Note: the PDK is modified. The flow below ran on ASAP7 with modified .lib files, in which the cells' delays, pin capacitances and power were randomly rescaled. The results are therefore not those of the original ASAP7. The other PDK files (.lef, .gds, wire RC) are unchanged.

File: src/rtl/pipe_pkg.sv
// Shared definitions for the elastic stage registers between CPU pipeline stages:
// occupancy states, write-back payload widths and RF write-select encodings.
package pipe_pkg;

  typedef enum logic [1:0] {
    ST_EMPTY = 2'd0,
    ST_ONE   = 2'd1,
    ST_TWO   = 2'd2
  } state_e;

  // pc4(32) + alu_c(32) + wR(5) + rdo(32) + rf_wsel(2)
  localparam int WB_PAYLOAD_W = 103;
  localparam int WB_WE_W      = 2;

  // Register-file write-data source select carried in the payload
  localparam logic [1:0] RF_WSEL_ALU  = 2'd0;
  localparam logic [1:0] RF_WSEL_DRAM = 2'd1;
  localparam logic [1:0] RF_WSEL_PC4  = 2'd2;
  localparam logic [1:0] RF_WSEL_IMM  = 2'd3;

  // Upstream may only push while the skid slot is free.
  function automatic logic st_ready(input state_e st);
    return (st != ST_TWO);
  endfunction

endpackage

File: src/rtl/pipe_stage_skid_if.sv
// Handshake bundle of one elastic pipeline stage; slave is the stage's view,
// master is the view of whatever drives and consumes it.
interface pipe_stage_skid_if
  import pipe_pkg::*;
#(
  parameter int DATA_W = WB_PAYLOAD_W,
  parameter int WE_W   = WB_WE_W,
  parameter int CNT_W  = 16
) ();

  logic              flush;
  logic              in_valid;
  logic              in_ready;
  logic [DATA_W-1:0] in_data;
  logic [WE_W-1:0]   in_we;
  logic              out_valid;
  logic              out_ready;
  logic [DATA_W-1:0] out_data;
  logic [WE_W-1:0]   out_we;
  logic [CNT_W-1:0]  bubble_cnt;

  modport slave (
    input  flush, in_valid, in_data, in_we, out_ready,
    output in_ready, out_valid, out_data, out_we, bubble_cnt
  );

  modport master (
    output flush, in_valid, in_data, in_we, out_ready,
    input  in_ready, out_valid, out_data, out_we, bubble_cnt
  );

endinterface

File: src/rtl/sat_counter.sv
// Up-counter that sticks at its all-ones value; cleared only by reset.
module sat_counter #(
  parameter int W = 16
) (
  input  logic         clk,
  input  logic         rst,
  input  logic         inc,
  output logic [W-1:0] q
);

  localparam logic [W-1:0] CNT_MAX = {W{1'b1}};
  localparam logic [W-1:0] CNT_ONE = W'(1'b1);

  logic [W-1:0] cnt_r;

  // Count register with saturation
  always_ff @(posedge clk or posedge rst) begin
    if (rst) begin
      cnt_r <= {W{1'b0}};
    end else if (inc && (cnt_r != CNT_MAX)) begin
      cnt_r <= cnt_r + CNT_ONE;
    end
  end

  assign q = cnt_r;

endmodule

File: src/rtl/pipe_stage_skid.sv
// Elastic two-slot (main + skid) stage register with registered in_ready,
// synchronous flush and a saturating downstream-idle (bubble) counter.
module pipe_stage_skid
  import pipe_pkg::*;
#(
  parameter int DATA_W = WB_PAYLOAD_W,
  parameter int WE_W   = WB_WE_W,
  parameter int CNT_W  = 16
) (
  input  logic                   clk,
  input  logic                   rst,
  pipe_stage_skid_if.slave       bus
);

  state_e            state_r;
  state_e            state_nxt_s;
  logic              ready_r;
  logic              valid_r;
  logic              valid_nxt_s;
  logic [DATA_W-1:0] main_data_r;
  logic [DATA_W-1:0] skid_data_r;
  logic [WE_W-1:0]   main_we_r;
  logic [WE_W-1:0]   skid_we_r;
  logic [WE_W-1:0]   main_we_nxt_s;
  logic              accept_s;
  logic              take_s;
  logic              load_in_s;
  logic              load_skid_s;
  logic              pop_skid_s;
  logic              bubble_inc_s;
  logic [CNT_W-1:0]  bubble_cnt_s;

  assign accept_s = bus.in_valid & ready_r;
  assign take_s   = valid_r & bus.out_ready;

  // Next-state and slot-load decode; flush overrides every handshake
  always_comb begin
    state_nxt_s = state_r;
    load_in_s   = 1'b0;
    load_skid_s = 1'b0;
    pop_skid_s  = 1'b0;
    if (bus.flush) begin
      state_nxt_s = ST_EMPTY;
    end else begin
      case (state_r)
        ST_EMPTY: begin
          if (accept_s) begin
            state_nxt_s = ST_ONE;
            load_in_s   = 1'b1;
          end else begin
            state_nxt_s = ST_EMPTY;
          end
        end
        ST_ONE: begin
          if (accept_s && take_s) begin
            state_nxt_s = ST_ONE;
            load_in_s   = 1'b1;
          end else if (accept_s) begin
            state_nxt_s = ST_TWO;
            load_skid_s = 1'b1;
          end else if (take_s) begin
            state_nxt_s = ST_EMPTY;
          end else begin
            state_nxt_s = ST_ONE;
          end
        end
        ST_TWO: begin
          if (take_s) begin
            state_nxt_s = ST_ONE;
            pop_skid_s  = 1'b1;
          end else begin
            state_nxt_s = ST_TWO;
          end
        end
        default: begin
          state_nxt_s = ST_EMPTY;
        end
      endcase
    end
  end

  // Write enables are stored pre-gated so out_we is already zero when the main slot is empty
  always_comb begin
    valid_nxt_s   = (state_nxt_s != ST_EMPTY);
    main_we_nxt_s = {WE_W{1'b0}};
    if (!valid_nxt_s) begin
      main_we_nxt_s = {WE_W{1'b0}};
    end else if (load_in_s) begin
      main_we_nxt_s = bus.in_we;
    end else if (pop_skid_s) begin
      main_we_nxt_s = skid_we_r;
    end else begin
      main_we_nxt_s = main_we_r;
    end
  end

  // Control state and registered handshake outputs
  always_ff @(posedge clk or posedge rst) begin
    if (rst) begin
      state_r   <= ST_EMPTY;
      ready_r   <= 1'b1;
      valid_r   <= 1'b0;
      main_we_r <= {WE_W{1'b0}};
    end else begin
      state_r   <= state_nxt_s;
      ready_r   <= st_ready(state_nxt_s);
      valid_r   <= valid_nxt_s;
      main_we_r <= main_we_nxt_s;
    end
  end

  // Payload slots; contents persist after pop or flush, only validity changes
  always_ff @(posedge clk or posedge rst) begin
    if (rst) begin
      main_data_r <= {DATA_W{1'b0}};
      skid_data_r <= {DATA_W{1'b0}};
      skid_we_r   <= {WE_W{1'b0}};
    end else begin
      if (load_in_s) begin
        main_data_r <= bus.in_data;
      end else if (pop_skid_s) begin
        main_data_r <= skid_data_r;
      end
      if (load_skid_s) begin
        skid_data_r <= bus.in_data;
        skid_we_r   <= bus.in_we;
      end
    end
  end

  assign bubble_inc_s = bus.out_ready & ~valid_r;

  sat_counter #(
    .W (CNT_W)
  ) u_bubble_cnt (
    .clk (clk),
    .rst (rst),
    .inc (bubble_inc_s),
    .q   (bubble_cnt_s)
  );

  assign bus.in_ready   = ready_r;
  assign bus.out_valid  = valid_r;
  assign bus.out_data   = main_data_r;
  assign bus.out_we     = main_we_r;
  assign bus.bubble_cnt = bubble_cnt_s;

endmodule

File: src/flat_wrapper.sv
// flat-port wrapper written by rule: the top's interface ports become plain ports
module pipe_stage_skid_flat import pipe_pkg::*;
#(
  parameter int DATA_W = WB_PAYLOAD_W,
  parameter int WE_W   = WB_WE_W,
  parameter int CNT_W  = 16
)
  (clk, rst, bus_flush, bus_in_valid, bus_in_data, bus_in_we, bus_out_ready, bus_in_ready, bus_out_valid, bus_out_data, bus_out_we, bus_bubble_cnt);
  pipe_stage_skid_if #(.DATA_W(DATA_W), .WE_W(WE_W), .CNT_W(CNT_W)) bus_i ();
  input  logic clk;
  input  logic rst;
  input wire logic [$bits(bus_i.flush)-1:0] bus_flush;
  input wire logic [$bits(bus_i.in_valid)-1:0] bus_in_valid;
  input wire logic [$bits(bus_i.in_data)-1:0] bus_in_data;
  input wire logic [$bits(bus_i.in_we)-1:0] bus_in_we;
  input wire logic [$bits(bus_i.out_ready)-1:0] bus_out_ready;
  output wire logic [$bits(bus_i.in_ready)-1:0] bus_in_ready;
  output wire logic [$bits(bus_i.out_valid)-1:0] bus_out_valid;
  output wire logic [$bits(bus_i.out_data)-1:0] bus_out_data;
  output wire logic [$bits(bus_i.out_we)-1:0] bus_out_we;
  output wire logic [$bits(bus_i.bubble_cnt)-1:0] bus_bubble_cnt;
  assign bus_i.flush = bus_flush;
  assign bus_i.in_valid = bus_in_valid;
  assign bus_i.in_data = bus_in_data;
  assign bus_i.in_we = bus_in_we;
  assign bus_i.out_ready = bus_out_ready;
  assign bus_in_ready = bus_i.in_ready;
  assign bus_out_valid = bus_i.out_valid;
  assign bus_out_data = bus_i.out_data;
  assign bus_out_we = bus_i.out_we;
  assign bus_bubble_cnt = bus_i.bubble_cnt;
  pipe_stage_skid #(.DATA_W(DATA_W), .WE_W(WE_W), .CNT_W(CNT_W)) u_core (.clk(clk), .rst(rst), .bus(bus_i));
endmodule
File: config.mk
export PLATFORM = asap7
export DESIGN_NAME = pipe_stage_skid_flat
export DESIGN_NICKNAME = d
export VERILOG_FILES = /design/src/rtl/pipe_pkg.sv /design/src/rtl/pipe_stage_skid_if.sv /design/src/rtl/sat_counter.sv /design/src/rtl/pipe_stage_skid.sv /design/src/flat_wrapper.sv
export SDC_FILE = /design/constraint.sdc
export NUM_CORES = 1
export LEC_CHECK = 0
export BC_NLDM_LIB_FILES = /design/modified/asap7sc7p5t_AO_RVT_FF_nldm_211120.lib /design/modified/asap7sc7p5t_INVBUF_RVT_FF_nldm_220122.lib /design/modified/asap7sc7p5t_OA_RVT_FF_nldm_211120.lib /design/modified/asap7sc7p5t_SIMPLE_RVT_FF_nldm_211120.lib /design/modified/asap7sc7p5t_SEQ_RVT_FF_nldm_220123.lib
export BUFFER_PORTS_ARGS = -buffer_cell BUFx2_ASAP7_75t_R
export CORE_MARGIN = 0.5
export CORE_UTILIZATION = 57
export CORNER = BC
export CTS_CLUSTER_SIZE = 25
export DETAILED_ROUTE_END_ITERATION = 16
export PLACE_DENSITY = 0.79
export SKIP_CTS_REPAIR_TIMING = 1
export SLEW_MARGIN = 20
export SYNTH_ARGS = -nofsm -noshare
export SYNTH_HDL_FRONTEND = slang
export SYNTH_SLANG_ARGS = --single-unit
File: constraint.sdc
# times in ps, capacitances in fF
create_clock -name clk -period 810 [get_ports clk]
set_clock_uncertainty 20 [all_clocks]
set_input_delay 162 -clock clk [delete_from_list [all_inputs] [get_ports clk]]
set_output_delay 162 -clock clk [all_outputs]
set_load 1 [all_outputs]
File: asap7_excerpts/config.mk
# Excerpt of asap7/config.mk
# The design's config.mk overrides what is set with ?=.
export DONT_USE_CELLS          = *x1p*_ASAP7* *xp*_ASAP7*
export DONT_USE_CELLS          += SDF* ICG*
export PLACE_DENSITY ?= 0.60
export MIN_ROUTING_LAYER       ?= M2
export MIN_CLK_ROUTING_LAYER   ?= M4
export MAX_ROUTING_LAYER       ?= M7
File: asap7_excerpts/tech.lef
# Excerpt of asap7/lef/asap7_tech_1x_201209.lef
LAYER M2
  TYPE ROUTING ;
  DIRECTION HORIZONTAL ;
  WIDTH 0.018 ;
  PITCH 0.045 0.036 ;
END M2
LAYER M3
  TYPE ROUTING ;
  DIRECTION VERTICAL ;
  PITCH 0.036 ;
  WIDTH 0.018 ;
END M3
LAYER M4
  TYPE ROUTING ;
  DIRECTION HORIZONTAL ;
  PITCH 0.048 ;
  WIDTH 0.024 ;
END M4
LAYER M5
  TYPE ROUTING ;
  DIRECTION VERTICAL ;
  PITCH 0.048 ;
  WIDTH 0.024 ;
END M5
LAYER M6
  TYPE ROUTING ;
  DIRECTION HORIZONTAL ;
  PITCH 0.064 ;
  WIDTH 0.032 ;
END M6
LAYER M7
  TYPE ROUTING ;
  DIRECTION VERTICAL ;
  PITCH 0.064 ;
  WIDTH 0.032 ;
  TYPE ROUTING ;
  DIRECTION VERTICAL ;
END M7
# Excerpt of asap7/lef/asap7sc7p5t_28_R_1x_220121a.lef
SITE asap7sc7p5t
  CLASS CORE ;
  SIZE 0.054 BY 0.270 ;
END asap7sc7p5t
File: asap7_excerpts/setRC.tcl
# Excerpt of asap7/setRC.tcl
# kohm/um and fF/um, for estimates until the routed wires are extracted.
set_layer_rc -layer M2 -resistance 4.62311E-02 -capacitance 1.84542E-01
set_layer_rc -layer M3 -resistance 3.63251E-02 -capacitance 1.53955E-01
set_layer_rc -layer M4 -resistance 2.03083E-02 -capacitance 1.89434E-01
set_layer_rc -layer M5 -resistance 1.93005E-02 -capacitance 1.71593E-01
set_layer_rc -layer M6 -resistance 1.18619E-02 -capacitance 1.76146E-01
set_layer_rc -layer M7 -resistance 1.25311E-02 -capacitance 1.47030E-01
set_wire_rc -signal -resistance 3.23151E-02 -capacitance 1.73323E-01
set_wire_rc -clock -resistance 5.13971E-02 -capacitance 1.44549E-01
File: asap7_excerpts/modified/cells.lib
/* modified .lib (not the original values) */
/* Excerpt of the modified library that the flow read. Cells: for some kinds of gate, the type with
   the most instances after synthesis of run 1. It also covers part of the worst setup path after
   synthesis of run 1. Delay tables are given for some arcs of that path, cut to the rows and
   columns near its slews and loads. Where several tables fit an arc's edges, the slowest sets its
   delay; tables that set no delay on this path are left out. The other tables are samples, cut to
   their first index points. All files have the units and conditions of the first. Other cells,
   attributes and tables are omitted. */
/* /design/modified/asap7sc7p5t_AO_RVT_FF_nldm_211120.lib (modified) */
library (asap7sc7p5t_AO_RVT_FF_nldm_211120) {
  delay_model : table_lookup;
  capacitive_load_unit (1,ff);
  leakage_power_unit : "1pW";
  time_unit : "1ps";
  voltage_unit : "1V";
  nom_voltage : 0.77;
  lu_table_template (delay_template_7x7_x1) {
    variable_1 : input_net_transition;
    variable_2 : total_output_net_capacitance;
  }
  power_lut_template (power_template_7x7_x1) {
    variable_1 : input_transition_time;
    variable_2 : total_output_net_capacitance;
  }
  cell (AO21x1_ASAP7_75t_R) {
    area : 0.08748;
    leakage_power () {
      value : 62.3315;
    }
    pin (Y) {
      direction : output;
      function : "(A1 * A2) + (B)";
      internal_power () {
        related_pin : "B";
        when : "(!A1 * !A2)";
        rise_power (power_template_7x7_x1) {
          index_1 ("5, 10");
          index_2 ("0.72, 1.44, 2.88");
          values ( \
            "0.105879, 0.11086, 0.115179", \
            "0.100795, 0.104893, 0.109364" \
          );
        }
      }
    }
    pin (A1) {
      direction : input;
      capacitance : 0.564207;
      rise_capacitance : 0.564207;
      fall_capacitance : 0.556553;
    }
    pin (A2) {
      direction : input;
      capacitance : 0.577097;
      rise_capacitance : 0.577097;
      fall_capacitance : 0.576941;
    }
    pin (B) {
      direction : input;
      capacitance : 0.577361;
      rise_capacitance : 0.570404;
      fall_capacitance : 0.577361;
    }
  }
  cell (AO21x2_ASAP7_75t_R) {
    area : 0.10206;
    pin (Y) {
      direction : output;
      function : "(A1 * A2) + (B)";
      timing () {
        related_pin : "B";
        timing_sense : positive_unate;
        timing_type : combinational;
        when : "(!A1 * A2)";
        cell_rise (delay_template_7x7_x1) {
          index_1 ("5, 10, 20, 40, 80");
          index_2 ("1.44, 2.88, 5.76, 11.52");
          values ( \
            "10.8767, 12.9588, 16.6907, 23.805", \
            "12.3244, 14.4048, 18.1393, 25.2633", \
            "14.6983, 16.8041, 20.5504, 27.6685", \
            "17.9357, 20.0849, 23.8803, 31.029", \
            "22.0534, 24.2984, 28.1724, 35.3201" \
          );
        }
      }
    }
    pin (A1) {
      direction : input;
      capacitance : 0.563868;
      rise_capacitance : 0.563868;
      fall_capacitance : 0.557745;
    }
    pin (A2) {
      direction : input;
      capacitance : 0.578358;
      rise_capacitance : 0.578289;
      fall_capacitance : 0.578358;
    }
    pin (B) {
      direction : input;
      capacitance : 0.578588;
      rise_capacitance : 0.572041;
      fall_capacitance : 0.578588;
    }
  }
}
/* /design/modified/asap7sc7p5t_INVBUF_RVT_FF_nldm_220122.lib (modified) */
library (asap7sc7p5t_INVBUF_RVT_FF_nldm_211120) {
  lu_table_template (delay_template_7x7_x1) {
    variable_1 : input_net_transition;
    variable_2 : total_output_net_capacitance;
  }
  cell (BUFx2_ASAP7_75t_R) {
    area : 0.0729;
    leakage_power () {
      value : 109.593;
    }
    pin (Y) {
      direction : output;
      function : "A";
      timing () {
        related_pin : "A";
        timing_sense : positive_unate;
        timing_type : combinational;
        cell_rise (delay_template_7x7_x1) {
          index_1 ("5, 10");
          index_2 ("2.88, 5.76, 11.52, 23.04");
          values ( \
            "12.2681, 15.59, 21.8756, 34.2321", \
            "13.5123, 16.8363, 23.1207, 35.4738" \
          );
        }
      }
    }
    pin (A) {
      direction : input;
      capacitance : 0.577042;
      rise_capacitance : 0.577042;
      fall_capacitance : 0.576706;
    }
  }
  cell (BUFx6f_ASAP7_75t_R) {
    area : 0.1458;
    pin (Y) {
      direction : output;
      function : "A";
      timing () {
        related_pin : "A";
        timing_sense : positive_unate;
        timing_type : combinational;
        cell_rise (delay_template_7x7_x1) {
          index_1 ("5, 10, 20");
          index_2 ("2.88, 5.76, 11.52");
          values ( \
            "9.05548, 10.4314, 12.8108", \
            "10.3317, 11.7007, 14.0594", \
            "12.3852, 13.7701, 16.139" \
          );
        }
      }
    }
    pin (A) {
      direction : input;
      capacitance : 1.33316;
      rise_capacitance : 1.33316;
      fall_capacitance : 1.32962;
    }
  }
  cell (INVx1_ASAP7_75t_R) {
    area : 0.04374;
    leakage_power () {
      value : 27.0714;
    }
    pin (Y) {
      direction : output;
      function : "!A";
      timing () {
        related_pin : "A";
        timing_sense : negative_unate;
        timing_type : combinational;
        cell_rise (delay_template_7x7_x1) {
          index_1 ("5, 10, 20");
          index_2 ("0.72, 1.44");
          values ( \
            "4.01549, 5.54232", \
            "5.15819, 6.84248", \
            "6.77535, 9.01259" \
          );
        }
      }
    }
    pin (A) {
      direction : input;
      capacitance : 0.772599;
      rise_capacitance : 0.772556;
      fall_capacitance : 0.772599;
    }
  }
}
/* /design/modified/asap7sc7p5t_OA_RVT_FF_nldm_211120.lib (modified) */
library (asap7sc7p5t_OA_RVT_FF_nldm_211120) {
  lu_table_template (delay_template_7x7_x1) {
    variable_1 : input_net_transition;
    variable_2 : total_output_net_capacitance;
  }
  power_lut_template (power_template_7x7_x1) {
    variable_1 : input_transition_time;
    variable_2 : total_output_net_capacitance;
  }
  cell (OA211x2_ASAP7_75t_R) {
    area : 0.11664;
    pin (Y) {
      direction : output;
      function : "(A1 * B * C) + (A2 * B * C)";
      timing () {
        related_pin : "B";
        timing_sense : positive_unate;
        timing_type : combinational;
        when : "(A1 * !A2 * C)";
        cell_rise (delay_template_7x7_x1) {
          index_1 ("5, 10, 20");
          index_2 ("1.44, 2.88");
          values ( \
            "25.1815, 28.8023", \
            "26.4659, 30.0857", \
            "29.1561, 32.7765" \
          );
        }
      }
    }
    pin (A1) {
      direction : input;
      capacitance : 0.530343;
      rise_capacitance : 0.525906;
      fall_capacitance : 0.530343;
    }
    pin (A2) {
      direction : input;
      capacitance : 0.559011;
      rise_capacitance : 0.558666;
      fall_capacitance : 0.559011;
    }
    pin (B) {
      direction : input;
      capacitance : 0.428277;
      rise_capacitance : 0.428277;
      fall_capacitance : 0.421685;
    }
    pin (C) {
      direction : input;
      capacitance : 0.438316;
      rise_capacitance : 0.438316;
      fall_capacitance : 0.430359;
    }
  }
  cell (OA21x2_ASAP7_75t_R) {
    area : 0.10206;
    leakage_power () {
      value : 101.818;
    }
    pin (Y) {
      direction : output;
      function : "(A1 * B) + (A2 * B)";
      internal_power () {
        related_pin : "B";
        when : "(!A1 * A2)";
        rise_power (power_template_7x7_x1) {
          index_1 ("5, 10");
          index_2 ("1.44, 2.88, 5.76");
          values ( \
            "0.280797, 0.293792, 0.308272", \
            "0.273167, 0.285299, 0.300549" \
          );
        }
      }
    }
    pin (A1) {
      direction : input;
      capacitance : 0.60599;
      rise_capacitance : 0.597918;
      fall_capacitance : 0.60599;
    }
    pin (A2) {
      direction : input;
      capacitance : 0.63552;
      rise_capacitance : 0.63552;
      fall_capacitance : 0.635453;
    }
    pin (B) {
      direction : input;
      capacitance : 0.623595;
      rise_capacitance : 0.623595;
      fall_capacitance : 0.616667;
    }
  }
}
/* /design/modified/asap7sc7p5t_SIMPLE_RVT_FF_nldm_211120.lib (modified) */
library (asap7sc7p5t_SIMPLE_RVT_FF_nldm_250407) {
  lu_table_template (delay_template_7x7) {
    variable_1 : input_net_transition;
    variable_2 : total_output_net_capacitance;
  }
  cell (AND2x2_ASAP7_75t_R) {
    area : 0.08748;
    cell_leakage_power : 55.7476;
    leakage_power () {
      value : 55.7476;
    }
    pin (Y) {
      direction : output;
      function : "(A * B)";
    }
    pin (A) {
      direction : input;
      capacitance : 0.616424;
      rise_capacitance : 0.616424;
      fall_capacitance : 0.604117;
    }
    pin (B) {
      direction : input;
      capacitance : 0.628942;
      rise_capacitance : 0.627992;
      fall_capacitance : 0.628942;
    }
  }
  cell (AND4x2_ASAP7_75t_R) {
    area : 0.11664;
    pin (Y) {
      direction : output;
      function : "(A * B * C * D)";
      timing () {
        related_pin : "C";
        timing_sense : positive_unate;
        timing_type : combinational;
        cell_rise (delay_template_7x7) {
          index_1 ("5, 10, 20");
          index_2 ("1.44, 2.88, 5.76, 11.52");
          values ( \
            "31.4377, 35.3964, 41.8436, 52.7058", \
            "32.3836, 36.3423, 42.7849, 53.6503", \
            "34.1369, 38.0923, 44.5304, 55.3974" \
          );
        }
      }
    }
    pin (A) {
      direction : input;
      capacitance : 0.715964;
      rise_capacitance : 0.714787;
      fall_capacitance : 0.715964;
    }
    pin (B) {
      direction : input;
      capacitance : 0.66887;
      rise_capacitance : 0.66887;
      fall_capacitance : 0.65696;
    }
    pin (C) {
      direction : input;
      capacitance : 0.66639;
      rise_capacitance : 0.66639;
      fall_capacitance : 0.654095;
    }
    pin (D) {
      direction : input;
      capacitance : 0.685717;
      rise_capacitance : 0.685717;
      fall_capacitance : 0.672389;
    }
  }
  cell (NAND2x1_ASAP7_75t_R) {
    area : 0.08748;
    cell_leakage_power : 78.8646;
    leakage_power () {
      value : 78.8646;
    }
    pin (Y) {
      direction : output;
      function : "(!A) + (!B)";
      timing () {
        related_pin : "A";
        timing_sense : negative_unate;
        timing_type : combinational;
        cell_rise (delay_template_7x7) {
          index_1 ("5, 10");
          index_2 ("0.72, 1.44, 2.88");
          values ( \
            "6.51415, 8.19605, 11.4654", \
            "7.89094, 9.58289, 12.8745" \
          );
        }
      }
    }
    pin (A) {
      direction : input;
      capacitance : 1.08977;
      rise_capacitance : 1.08977;
      fall_capacitance : 1.05576;
    }
    pin (B) {
      direction : input;
      capacitance : 1.09136;
      rise_capacitance : 1.08973;
      fall_capacitance : 1.09136;
    }
  }
  cell (NOR2x1_ASAP7_75t_R) {
    area : 0.08748;
    cell_leakage_power : 44.038;
    leakage_power () {
      value : 44.038;
    }
    pin (Y) {
      direction : output;
      function : "(!A * !B)";
      timing () {
        related_pin : "A";
        timing_sense : negative_unate;
        timing_type : combinational;
        cell_rise (delay_template_7x7) {
          index_1 ("5, 10");
          index_2 ("0.72, 1.44, 2.88");
          values ( \
            "8.71783, 11.145, 15.8923", \
            "10.2837, 12.7884, 17.5594" \
          );
        }
      }
    }
    pin (A) {
      direction : input;
      capacitance : 1.27464;
      rise_capacitance : 1.23172;
      fall_capacitance : 1.27464;
    }
    pin (B) {
      direction : input;
      capacitance : 1.2919;
      rise_capacitance : 1.2919;
      fall_capacitance : 1.28961;
    }
  }
  cell (OR3x1_ASAP7_75t_R) {
    area : 0.08748;
    cell_leakage_power : 66.2541;
    leakage_power () {
      value : 66.2541;
    }
    pin (Y) {
      direction : output;
      function : "(A) + (B) + (C)";
      timing () {
        related_pin : "A";
        timing_sense : positive_unate;
        timing_type : combinational;
        cell_rise (delay_template_7x7) {
          index_1 ("5, 10");
          index_2 ("0.72, 1.44");
          values ( \
            "7.08973, 8.56693", \
            "8.08846, 9.56753" \
          );
        }
      }
    }
    pin (A) {
      direction : input;
      capacitance : 0.588326;
      rise_capacitance : 0.588326;
      fall_capacitance : 0.58722;
    }
    pin (B) {
      direction : input;
      capacitance : 0.551868;
      rise_capacitance : 0.541314;
      fall_capacitance : 0.551868;
    }
    pin (C) {
      direction : input;
      capacitance : 0.581641;
      rise_capacitance : 0.569847;
      fall_capacitance : 0.581641;
    }
  }
  cell (TIEHIx1_ASAP7_75t_R) {
    area : 0.04374;
    cell_leakage_power : 0.709174;
    leakage_power () {
      value : 0.709174;
    }
    pin (H) {
      direction : output;
      function : "1";
    }
  }
  cell (XNOR2x2_ASAP7_75t_R) {
    area : 0.16038;
    cell_leakage_power : 168.258;
    leakage_power () {
      value : 168.258;
    }
    pin (Y) {
      direction : output;
      function : "(A * B) + (!A * !B)";
      timing () {
        related_pin : "A";
        timing_sense : non_unate;
        timing_type : combinational;
        cell_rise (delay_template_7x7) {
          index_1 ("5, 10");
          index_2 ("1.44, 2.88");
          values ( \
            "14.3074, 15.8719", \
            "15.1046, 16.6728" \
          );
        }
      }
    }
    pin (A) {
      direction : input;
      capacitance : 1.2554;
      rise_capacitance : 1.24796;
      fall_capacitance : 1.2554;
    }
    pin (B) {
      direction : input;
      capacitance : 1.17663;
      rise_capacitance : 1.17663;
      fall_capacitance : 1.06513;
    }
  }
}
/* /design/modified/asap7sc7p5t_SEQ_RVT_FF_nldm_220123.lib (modified) */
library (asap7sc7p5t_SEQ_RVT_FF_nldm_220123) {
  lu_table_template (delay_template_7x7) {
    variable_1 : input_net_transition;
    variable_2 : total_output_net_capacitance;
  }
  power_lut_template (passive_power_template_7x1) {
    variable_1 : input_transition_time;
  }
  cell (DFFASRHQNx1_ASAP7_75t_R) {
    area : 0.37908;
    leakage_power () {
      value : 200.205;
    }
    pin (QN) {
      direction : output;
      function : "IQN";
      timing () {
        related_pin : "CLK";
        timing_sense : non_unate;
        timing_type : rising_edge;
        cell_rise (delay_template_7x7) {
          index_1 ("5, 10, 20");
          index_2 ("0.72, 1.44");
          values ( \
            "27.7079, 30.3569", \
            "28.8443, 31.5007", \
            "30.8751, 33.5319" \
          );
        }
      }
    }
    pin (CLK) {
      direction : input;
      capacitance : 0.608814;
      rise_capacitance : 0.608814;
      fall_capacitance : 0.608579;
      internal_power () {
        when : "(!D * !RESETN * !SETN * !QN)";
        rise_power (passive_power_template_7x1) {
          index_1 ("5, 10");
          values ( \
            "0.3345, 0.32966" \
          );
        }
      }
    }
    pin (D) {
      direction : input;
      capacitance : 0.754349;
      rise_capacitance : 0.754349;
      fall_capacitance : 0.750818;
    }
    pin (RESETN) {
      direction : input;
      capacitance : 0.97152;
      rise_capacitance : 0.97152;
      fall_capacitance : 0.968367;
    }
    pin (SETN) {
      direction : input;
      capacitance : 1.409;
      rise_capacitance : 1.40615;
      fall_capacitance : 1.409;
    }
    ff (IQN,IQNN) {
      clear : "!SETN";
      clocked_on : "CLK";
      next_state : "!D";
      preset : "!RESETN";
    }
  }
}
Results with the modified .lib:
# The excerpt's cells in the synthesized netlist of run 1
[synth_cell_usage]
columns = ["cell_type", "count", "area_um2"]
rows = [
  ["DFFASRHQNx1", 230, 87.188],
  ["INVx1", 204, 8.923],
  ["AO21x1", 138, 12.072],
  ["OA21x2", 106, 10.818],
  ["OA211x2", 104, 12.131],
  ["OR3x1", 85, 7.436],
  ["BUFx2", 65, 4.738],
  ["AO21x2", 46, 4.695],
  ["NAND2x1", 34, 2.974],
  ["XNOR2x2", 12, 1.925],
  ["BUFx6f", 8, 1.166],
  ["AND2x2", 5, 0.437],
  ["NOR2x1", 4, 0.350],
  ["AND4x2", 1, 0.117],
  ["TIEHIx1", 1, 0.044],
  ["other types (17)", 75, 8.354],
  ["all cells", 1118, 163.369],
]

# Slew, load and delay along the worst setup path after synthesis of run 1
# Ideal clock, no wire load.
[synth_path_start]
path_type = "input to register"
port_arrival_ps = 162.0
[synth_path_arcs]
columns = ["cell_type", "arc", "edge_in_out", "input_transition_ps", "fanout", "load_cap_fF", "cell_delay_ps", "out_arrival_ps"]
rows = [
  ["BUFx2", "A -> Y", "rise -> rise", 0.0, 8, 6.32, 15.0, 177.0],
  ["AND4x2", "C -> Y", "rise -> rise", 17.5, 7, 5.73, 44.0, 221.0],
  ["AO21x2", "B -> Y", "rise -> rise", 30.3, 4, 3.06, 18.7, 239.7],
  ["BUFx6f", "A -> Y", "rise -> rise", 12.3, 10, 10.62, 14.2, 253.9],
  ["BUFx6f", "A -> Y", "rise -> rise", 11.4, 10, 4.28, 11.3, 265.2],
  ["OA211x2", "B -> Y", "rise -> rise", 6.3, 1, 0.57, 23.3, 288.5],
  ["AO21x2", "B -> Y", "rise -> rise", 9.6, 1, 0.75, 11.2, 299.7],
]
[synth_capture]
arrival_time_ps = 299.7
t_required_ps = 779.0
setup_slack_ps = 479.3

Results with the modified .lib:
==> metrics, run 1 <==
Ports=233; DRT Pass-1 Iters=4; TritonCTS clock tree=done; Detail Route M4 WL=461 um; DRT Wirelength=3.40 mm; most common library cells after synthesis=DFFASRHQNx1, INVx1, AO21x1; max-cap viol count=0; synth-to-layout area growth=20.2%; IO buf count=232; Max-slew headroom=22.5%; vias=12041; Synth Register Bits=230; Worst Setup Path Type=input port to flip-flop; Async S/R FF share, synth=100%; Static Leak=90.9 nW; Avg Inst Size Synth=0.146 um^2; synth unique cells=32; status=finished clean; area of the multi-input gates=59.8 um^2; DIE AREA=321 um^2; # setup viols final=0; final hold violations=0; # nets final=1643; Root Driver=BUFx4; DR WL/cell=2.03 um; vias in the first global route=11120; Starting Density=57.9%; n_diodes=0; Die H=17.9 um; Achievable Freq=2090 MHz; Worst path max stage delay=91 ps; Pwr Total=0.00215 W; synth top area cells=DFFASRHQNx1, OA211x2, AO21x1, OA21x2, INVx1; CP endpoint kind=flip-flop; largest net degree at the start of global routing=106; Filler cells=1517; M3 WL=1.67 mm; final setup TNS=0 ps; fin crit period=479 ps; clk sinks=230; post-synth top area share=53.4%; crit-path cells=BUFx2, INVx2, AND4x2, BUFx3, NAND2x2, OA211x2, AO21x1; Critical Path Fanout Max=105; crit path launch type=input port; Worst Path Required=842 ps; grt ovf=0; most numerous cell in the Yosys netlist=DFFASRHQNx1; post-DR vias/cell=7.19; post-route antenna net violation count=0; latest clock arrival within the worst-skew pair=60 ps; post-synth top area cell=DFFASRHQNx1; DP HPWL=2.16 mm; GRT Total Usage=12.5%; max-slew violation count=0; sequential area share after synthesis=53.4%; Cell Area, Synth=163 um^2; Final Cycle Share=59.1%; Synth warnings=1; CP delay by family, top=simple AND/OR/NAND/NOR gates; M2 WL=1.13 mm; core footprint=282 um^2; Max H-tree Level=1; initial drt markers=251; Slowest-stage cell, CP=OA211x2; # rows=62; Horiz. Die Dim=17.9 um; Worst-Margin Slew=248 ps; highest metal used=M5; Arrival @ worst endpoint=512 ps; Sequential Area=87.2 um^2; GPL Wtd Cong=0.544; Bufs on Longest Clock Path=3; share of cells above drive strength 1=37.6%; RSZ-0062 raised after global routing=false; Worst-path clk slew=9 ps; CP Buf/Inv Count=3; power per cell area=10900 nW/um^2; cts bufs inserted=29; Post-Syn Instances=1118; first-pass GRT wire length=5.36 mm; VDD IR max=3.67 mV; Worst Hold Class=flip-flop to flip-flop; top_reg_cell synth=DFFASRHQNx1; # DRC=0
[power by group]
part	switching (W)	internal (W)	total, W
combinational	0.000347	0.000495	0.000842
sequential	0.0000929	0.000733	0.000825
clock	0.000171	0.000311	0.000481
[cell families (layout without fill, tap and decap cells)]
group | after synthesis | count (layout) | synth area share, %
other cells | 1 | 230 | 0.0268
flops | 230 | 230 | 53.4
compound gates | 427 | 427 | 26.7
xor+xnor | 13 | 13 | 1.28
buf+inv | 296 | 500 | 10.0
simple gates | 151 | 151 | 8.60
[flip-flops by register name, summed over array words and instances (netlist names)]
signal	flops
u_core.bus.out_valid	1
u_core.skid_data_r	103
u_core.u_bubble_cnt.q	16
u_core.bus.in_ready	1
u_core.bus.out_data	103
u_core.state_r	2
u_core.skid_we_r	2
u_core.bus.out_we	2
[through the flow]
step / utilization, % / cell area (um^2) / setup WS (ps) / hold WS (ps) / cells
final: 69.6 / 196 / 331 / 17.2 / 1675
after detailed placement: 66.9 / 189 / 275 / 17.0 / 1624
after floorplan: - / 173 / 92.8 / 14.7 / 1347
after global routing: 69.6 / 196 / 318 / 18.2 / 1675
after global placement: 66.4 / 187 / 274 / 16.4 / 1619
after CTS: 69.4 / 196 / 332 / 17.2 / 1673
[worst paths after layout]
path	to	slack [ps]	startpoint	depth (start not counted)
worst max-delay path	u_core.bus.out_data[101]	331	bus_flush	7
worst min-delay path	u_core.u_bubble_cnt.q[15]	17	u_core.u_bubble_cnt.q[15]	1
worst max register to register	u_core.bus.out_data[101]	405	u_core.state_r[1]	5
worst min register to register	u_core.u_bubble_cnt.q[15]	17	u_core.u_bubble_cnt.q[15]	1
max in group asynchronous	u_core.bus.in_ready	577	rst	3
min in group asynchronous	u_core.skid_data_r[36]	102	rst	2
[metal layers]
metal | up-vias | track usage (%)
M2 | 6551 | 29.8
M4 | 164 | 3.44
M1 | 4331 | -
M7 | - | 0
M5 | 0 | 3.31
M3 | 995 | 25.5
M6 | 0 | 0
[area by class of cell]
| class | count | area share [%] |
|---|---|---|
| inverters | 207 | 4.65 |
| multi-input cells | 591 | 30.5 |
| flip-flops and latches | 230 | 44.4 |
| tie cells | 230 | 5.13 |
| well taps | 124 | 1.84 |
| repair buffers | 244 | 9.86 |
| clock buffers | 48 | 3.57 |
| clock inverters | 1 | 0.0520 |
[worst register-to-register path, stage delays in order, from the launching register on]
cell	delay (ps)
DFFASRHQNx1	44
AND4x2	72
BUFx3	49
NAND2x2	96
OA211x2	102
AO21x1	17
[layout by cell type (no fill, tap or decap), drive strengths merged, types with 28 or more instances in the layout]
cell,count
AO21,184
DFFASRHQN,230
INV,208
TIEHI,230
BUF,292
OA21,106
OA211,104
OR3,85
OAI21,28
NAND2,36
No activity file was read; power rests on OpenSTA's default activity.
==> run 2, diff against run 1 <==
Clock period 810 ps to 484 ps, I/O delays scaled along.
Results with the modified .lib:
==> run 2 against run 1 <==
  * Combinational power grew 65%
  * Design area shrank 0.63%
  * Utilization shrank 0.44 points
  * Sequential cell count is the same
  * Cell count grew 0.12%
  * Non-clock buffer count grew 1
  * Critical endpoint is now u_core.bus.out_data[13]
  * Worst hold slack lost 0.41 ps
  * Clock power grew 64%
  * Sequential share of layout area grew 0.28 points
  * Die area is the same
  * Critical path type unchanged
  * Largest power group unchanged
  * Worst setup slack lost 170 ps
==> metrics, run 2 (synthesized netlist as in run 1, its figures left out) <==
final setup TNS=0 ps (unchanged); M4 GRT Util=3.53% (+0.098 points); Post-DP Area=188 um^2 (-0.32%); cts bufs inserted=29 (unchanged); n_diodes=0 (unchanged); NetSw=0.00102 W (+67%); Max-slew headroom=35.6% (+13 points); Net Sw Frac=28.6% (+0.21 points); RSZ-0062 raised after global routing=false; CP delay by family, top=simple AND/OR/NAND/NOR gates; VDD IR max=6.54 mV (+79%); clk sinks=230 (unchanged); DRT Pass-1 Iters=4 (unchanged); crit path launch type=input port; CP most frequent cell=BUFx3; TritonCTS clock tree=done; CP Buf/Inv Count=4 (+1); Starting Density=57.9% (unchanged); max-slew violation count=0 (unchanged); DP HPWL=2.18 mm (+0.88%); Slowest-stage cell, CP=AND4x2; Static Leak=88.4 nW (-2.8%); final hold violations=0 (unchanged); core footprint=282 um^2 (unchanged); Worst Hold Class=flip-flop to flip-flop; IO buf count=232 (unchanged); post-DR vias/cell=7.27 (+1.2%); GPL Wtd Cong=0.544 (about the same); DRT Wirelength=3.41 mm (+0.35%); Arrival @ worst endpoint=359 ps (-152 ps); Finished Core Util=69.2% (-0.44 points); initial drt markers=343 (+37%); Flop pwr share=38.7% (+0.3 points); grt ovf=0 (unchanged); M3 WL=1.65 mm (-1.1%); DIE AREA=321 um^2 (unchanged); crit-path cells=BUFx2, INVx2, AND4x2, BUFx3, AND2x4, NOR2x2, BUFx3, AO21x2; design area=195 um^2 (-0.63%); # DRC=0 (unchanged); M2 WL=1.18 mm (+3.8%); Worst-path clk slew=10 ps (about the same); Final Cycle Share=67.7%; P_int=0.00254 W (+65%); GRT Max-Usage Layer=M2; Worst-Margin Slew=206 ps (-42.0 ps); pre-CTS setup slack=99.4 ps (-176 ps); power per cell area=18300 nW/um^2 (+67%); Pwr Total=0.00356 W (+66%); latest clock arrival within the worst-skew pair=59 ps (about the same); share of cells above drive strength 1=37.7% (+0.080 points); vias=12198 (+1.3%); Horiz. Die Dim=17.9 um (unchanged); first-pass GRT wire length=5.41 mm (+0.86%); largest net degree at the start of global routing=87 (-18%); Detail Route M4 WL=471 um (+2.2%); Die H=17.9 um (unchanged); vias in the first global route=10932 (-1.7%); Worst Setup Path Type=input port to flip-flop; Worst path max stage delay=40 ps (-51 ps); Clock power frac=22.2% (-0.2 points); status=finished clean; Max H-tree Level=1 (unchanged); Critical Path Fanout Max=54 (-49%); Ports=233 (unchanged); DR WL/cell=2.04 um (+0.23%); grt M2 use=31.2% (+1.4 points); post-route antenna net violation count=0 (unchanged); commonest cells after routing, fill and taps aside=BUFx2, DFFASRHQNx1, TIEHIx1; Achievable Freq=3050 MHz; CP endpoint kind=flip-flop; Comb pwr share=39.1% (about the same); PnR worst setup slack=156 ps (-175 ps); GRT Total Usage=12.7% (+0.13 points); # setup viols final=0 (unchanged); fin crit period=328 ps; most common cell after layout, fill and taps aside=BUFx2; GR Util M3=25.1% (-0.36 points); # rows=62 (unchanged); Bufs on Longest Clock Path=3 (unchanged); Worst Path Required=516 ps (-327 ps); synth-to-layout area growth=19.4%; # nets final=1644 (+0.061%); max-cap viol count=0 (unchanged); Root Driver=BUFx4
run 2: cell type report:
cell class                 instances  area [um^2]
sequential                       230         87.2
fill                            1514         87.0
multi-input combinational        591         59.8
timing repair buffer             245         18.2
tie                              230         10.1
inverter                         207         9.14
clock buffer                      47         6.82
tap                              124         3.62
clock inverter                     3        0.175
run 2: per-layer routing:
metal | part of all wire (%) | up-vias
M7 | 0 | -
M5 | 3.3 | 0
M6 | 0 | 0
M1 | - | 4334
M3 | 48 | 1010
M2 | 34 | 6699
M4 | 14 | 155
run 2: final timing paths:
| check | startpoint | to | slack, ps | cells past startpoint |
|---|---|---|---|---|
| worst max-delay path | bus_flush | u_core.bus.out_data[13] | 156 | 8 |
| worst min-delay path | u_core.u_bubble_cnt.q[15] | u_core.u_bubble_cnt.q[15] | 17 | 1 |
| worst max register to register | u_core.state_r[1] | u_core.bus.out_data[13] | 168 | 6 |
| worst min register to register | u_core.u_bubble_cnt.q[15] | u_core.u_bubble_cnt.q[15] | 17 | 1 |
| max in group asynchronous | rst | u_core.bus.out_data[4] | 301 | 3 |
| min in group asynchronous | rst | u_core.u_bubble_cnt.q[4] | 27 | 2 |
run 2: power groups by stage:
| stage | Sequential (W) | Combinational, W | Clock, W |
|---|---|---|---|
| global route | 0.00140 | 0.00145 | 0.000816 |
| global placement | 0.00139 | 0.00137 | 0 |
| CTS | 0.00138 | 0.00139 | 0.000793 |
| floorplan | 0.00138 | 0.00105 | 0 |
| detailed placement | 0.00139 | 0.00138 | 0 |
| finish | 0.00138 | 0.00139 | 0.000791 |
run 2: stage by stage:
step	std cells	hold slack, ps
after global routing	1677	17.6
after CTS	1677	16.8
final	1677	16.8
after floorplan	1347	14.7
after global placement	1627	16.5
after detailed placement	1627	16.5
==> run 3, diff against run 2 <==
Settings changed: CORE_UTILIZATION 57 to 51, PLACE_DENSITY 0.79 to 0.75.
Clock period 484 ps to 290 ps, I/O delays scaled along.
Results with the modified .lib:
==> run 3 against run 2 <==
  * Routed wire length grew 3.3%
  * Design area grew 2.9%
  * Worst hold slack lost 13 ps
  * Worst setup slack lost 120 ps
  * First-iteration DRC count grew 13%
  * Via count grew 0.39%
  * Power grew 70%
  * Cell count grew 3.7%
  * Sequential power grew 67%
  * Critical path depth shrank 2
  * Largest cell class unchanged
  * Largest power group unchanged
  * Highest routed layer unchanged
==> metrics, run 3 (synthesized netlist as in run 1, its figures left out) <==
status=finished clean; # rows=66 (+6.5%); n_diodes=0 (unchanged); DRT Pass-1 Iters=6 (+2); Starting Density=51.4% (-6.5 points); Final Cycle Share=87.1%; Max-slew headroom=36.1% (+0.51 points); PnR worst setup slack=37.3 ps (-119 ps); R2R Setup Slk=37 ps (-130 ps); HP Start=bus_out_ready; Static Leak=94.8 nW (+7.2%); crit path launch type=flip-flop; final hold violations=0 (unchanged); vias in the first global route=11210 (+2.5%); M2 WL=1.18 mm (+0.51%); Worst-Margin Slew=204 ps (-1.65 ps); Worst Setup Path Type=flip-flop to flip-flop; GPL Wtd Cong=0.563 (+3.5%); R2R depth=6 (unchanged); first-pass GRT wire length=5.59 mm (+3.4%); max-slew violation count=0 (unchanged); Worst Hold Class=input port to flip-flop; latest clock arrival within the worst-skew pair=59 ps (about the same); DRT Wirelength=3.53 mm (+3.3%); TritonCTS clock tree=done; Horiz. Die Dim=18.9 um (+5.4%); post-route antenna net violation count=0 (unchanged); power per cell area=30200 nW/um^2 (+65%); Reg-to-Reg Start=u_core.state_r[1]; DP HPWL=2.40 mm (+10%); DR WL/cell=2.03 um (-0.40%); # DRC=0 (unchanged); synth-to-layout area growth=22.8%; pre-CTS setup slack=22.8 ps (-76.5 ps); RSZ-0062 raised after global routing=false; final setup TNS=0 ps (unchanged); # nets final=1698 (+3.3%); Arrival @ worst endpoint=286 ps (-73 ps); core footprint=318 um^2 (+13%); cts bufs inserted=29 (unchanged); Achievable Freq=3960 MHz; GRT Total Usage=11.8% (-0.90 points); Critical Path Fanout Max=51 (-5.6%); hold depth=3 (+2); Filler cells=1676 (+11%); clk sinks=230 (unchanged); # setup viols final=0 (unchanged); Detail Route M4 WL=445 um (-5.5%); Max H-tree Level=1 (unchanged); WHS Endpoint=u_core.state_r[1]; Worst Path Required=324 ps (-192 ps); initial drt markers=387 (+13%); Root Driver=BUFx4; VDD IR max=6.48 mV (-0.98%); commonest cells after routing, fill and taps aside=BUFx2, DFFASRHQNx1, TIEHIx1; grt ovf=0 (unchanged); fin crit period=253 ps; Die H=18.9 um (+5.4%); Worst-path clk slew=10 ps (about the same); highest metal used=M5; post-DR vias/cell=7.04 (-3.2%); share of cells above drive strength 1=39.8% (+2.1 points); Bufs on Longest Clock Path=3 (unchanged); IO buf count=232 (unchanged); DIE AREA=357 um^2 (+11%); max-cap viol count=0 (unchanged); most common cell after layout, fill and taps aside=BUFx2; M3 WL=1.74 mm (+5.1%); Critical R2R Capture=u_core.bus.out_data[25]; CP endpoint kind=flip-flop; largest net degree at the start of global routing=80 (-8.0%); vias=12245 (+0.39%); Ports=233 (unchanged)
## run 3: critical path, cell delays in order (launching register included)
cell and delay, ps:
DFFASRHQNx1 44, AND4x2 47, BUFx6f 17, AND2x4 27
NOR2x2 14, BUFx6f 16, AO21x2 28
## run 3: power breakdown
part	switching, W	internal [W]
sequential	0.000261	0.00205
combinational	0.000977	0.00139
clock	0.000477	0.000905
## run 3: worst max-delay path by stage
stage                            from                       to  slack [ps]  cells after the start
floorplan                         rst      u_core.bus.in_ready          30                      1
global placement            bus_flush  u_core.bus.out_data[18]          27                      8
detailed placement          bus_flush  u_core.bus.out_data[27]          23                      8
CTS                 u_core.state_r[1]  u_core.bus.out_data[34]          48                      6
global route        u_core.state_r[1]  u_core.bus.out_data[34]          30                      6
finish              u_core.state_r[1]  u_core.bus.out_data[25]          37                      6
## run 3: stage by stage
stage               total power [W]  instances  util (%)  area [um^2]  hold WS (ps)
global placement            0.00464       1659      60.2          191          16.6
finish                      0.00605       1739      63.2          201          3.93
CTS                         0.00605       1709      62.5          198         -7.82
detailed placement          0.00467       1659      60.2          191          16.7
global route                0.00623       1739      63.2          201         0.287
floorplan                   0.00406       1347         -          173          14.7
## run 3: layout make-up
type / instances / area (um^2) / area share (%)
clock buffer: 49 / 7.29 / 3.63
multi-input combinational: 591 / 59.8 / 29.8
clock inverter: 1 / 0.0583 / 0.0291
tie: 230 / 10.1 / 5.01
tap: 132 / 3.85 / 1.92
inverter: 207 / 9.14 / 4.56
timing repair buffer: 299 / 23.3 / 11.6
sequential: 230 / 87.2 / 43.4
## run 3: per-layer routing
layer	up-vias	track usage (%)
M6	0	0
M4	192	3.14
M7	-	0
M2	6658	27.8
M1	4442	-
M3	953	23.6
M5	0	3.48
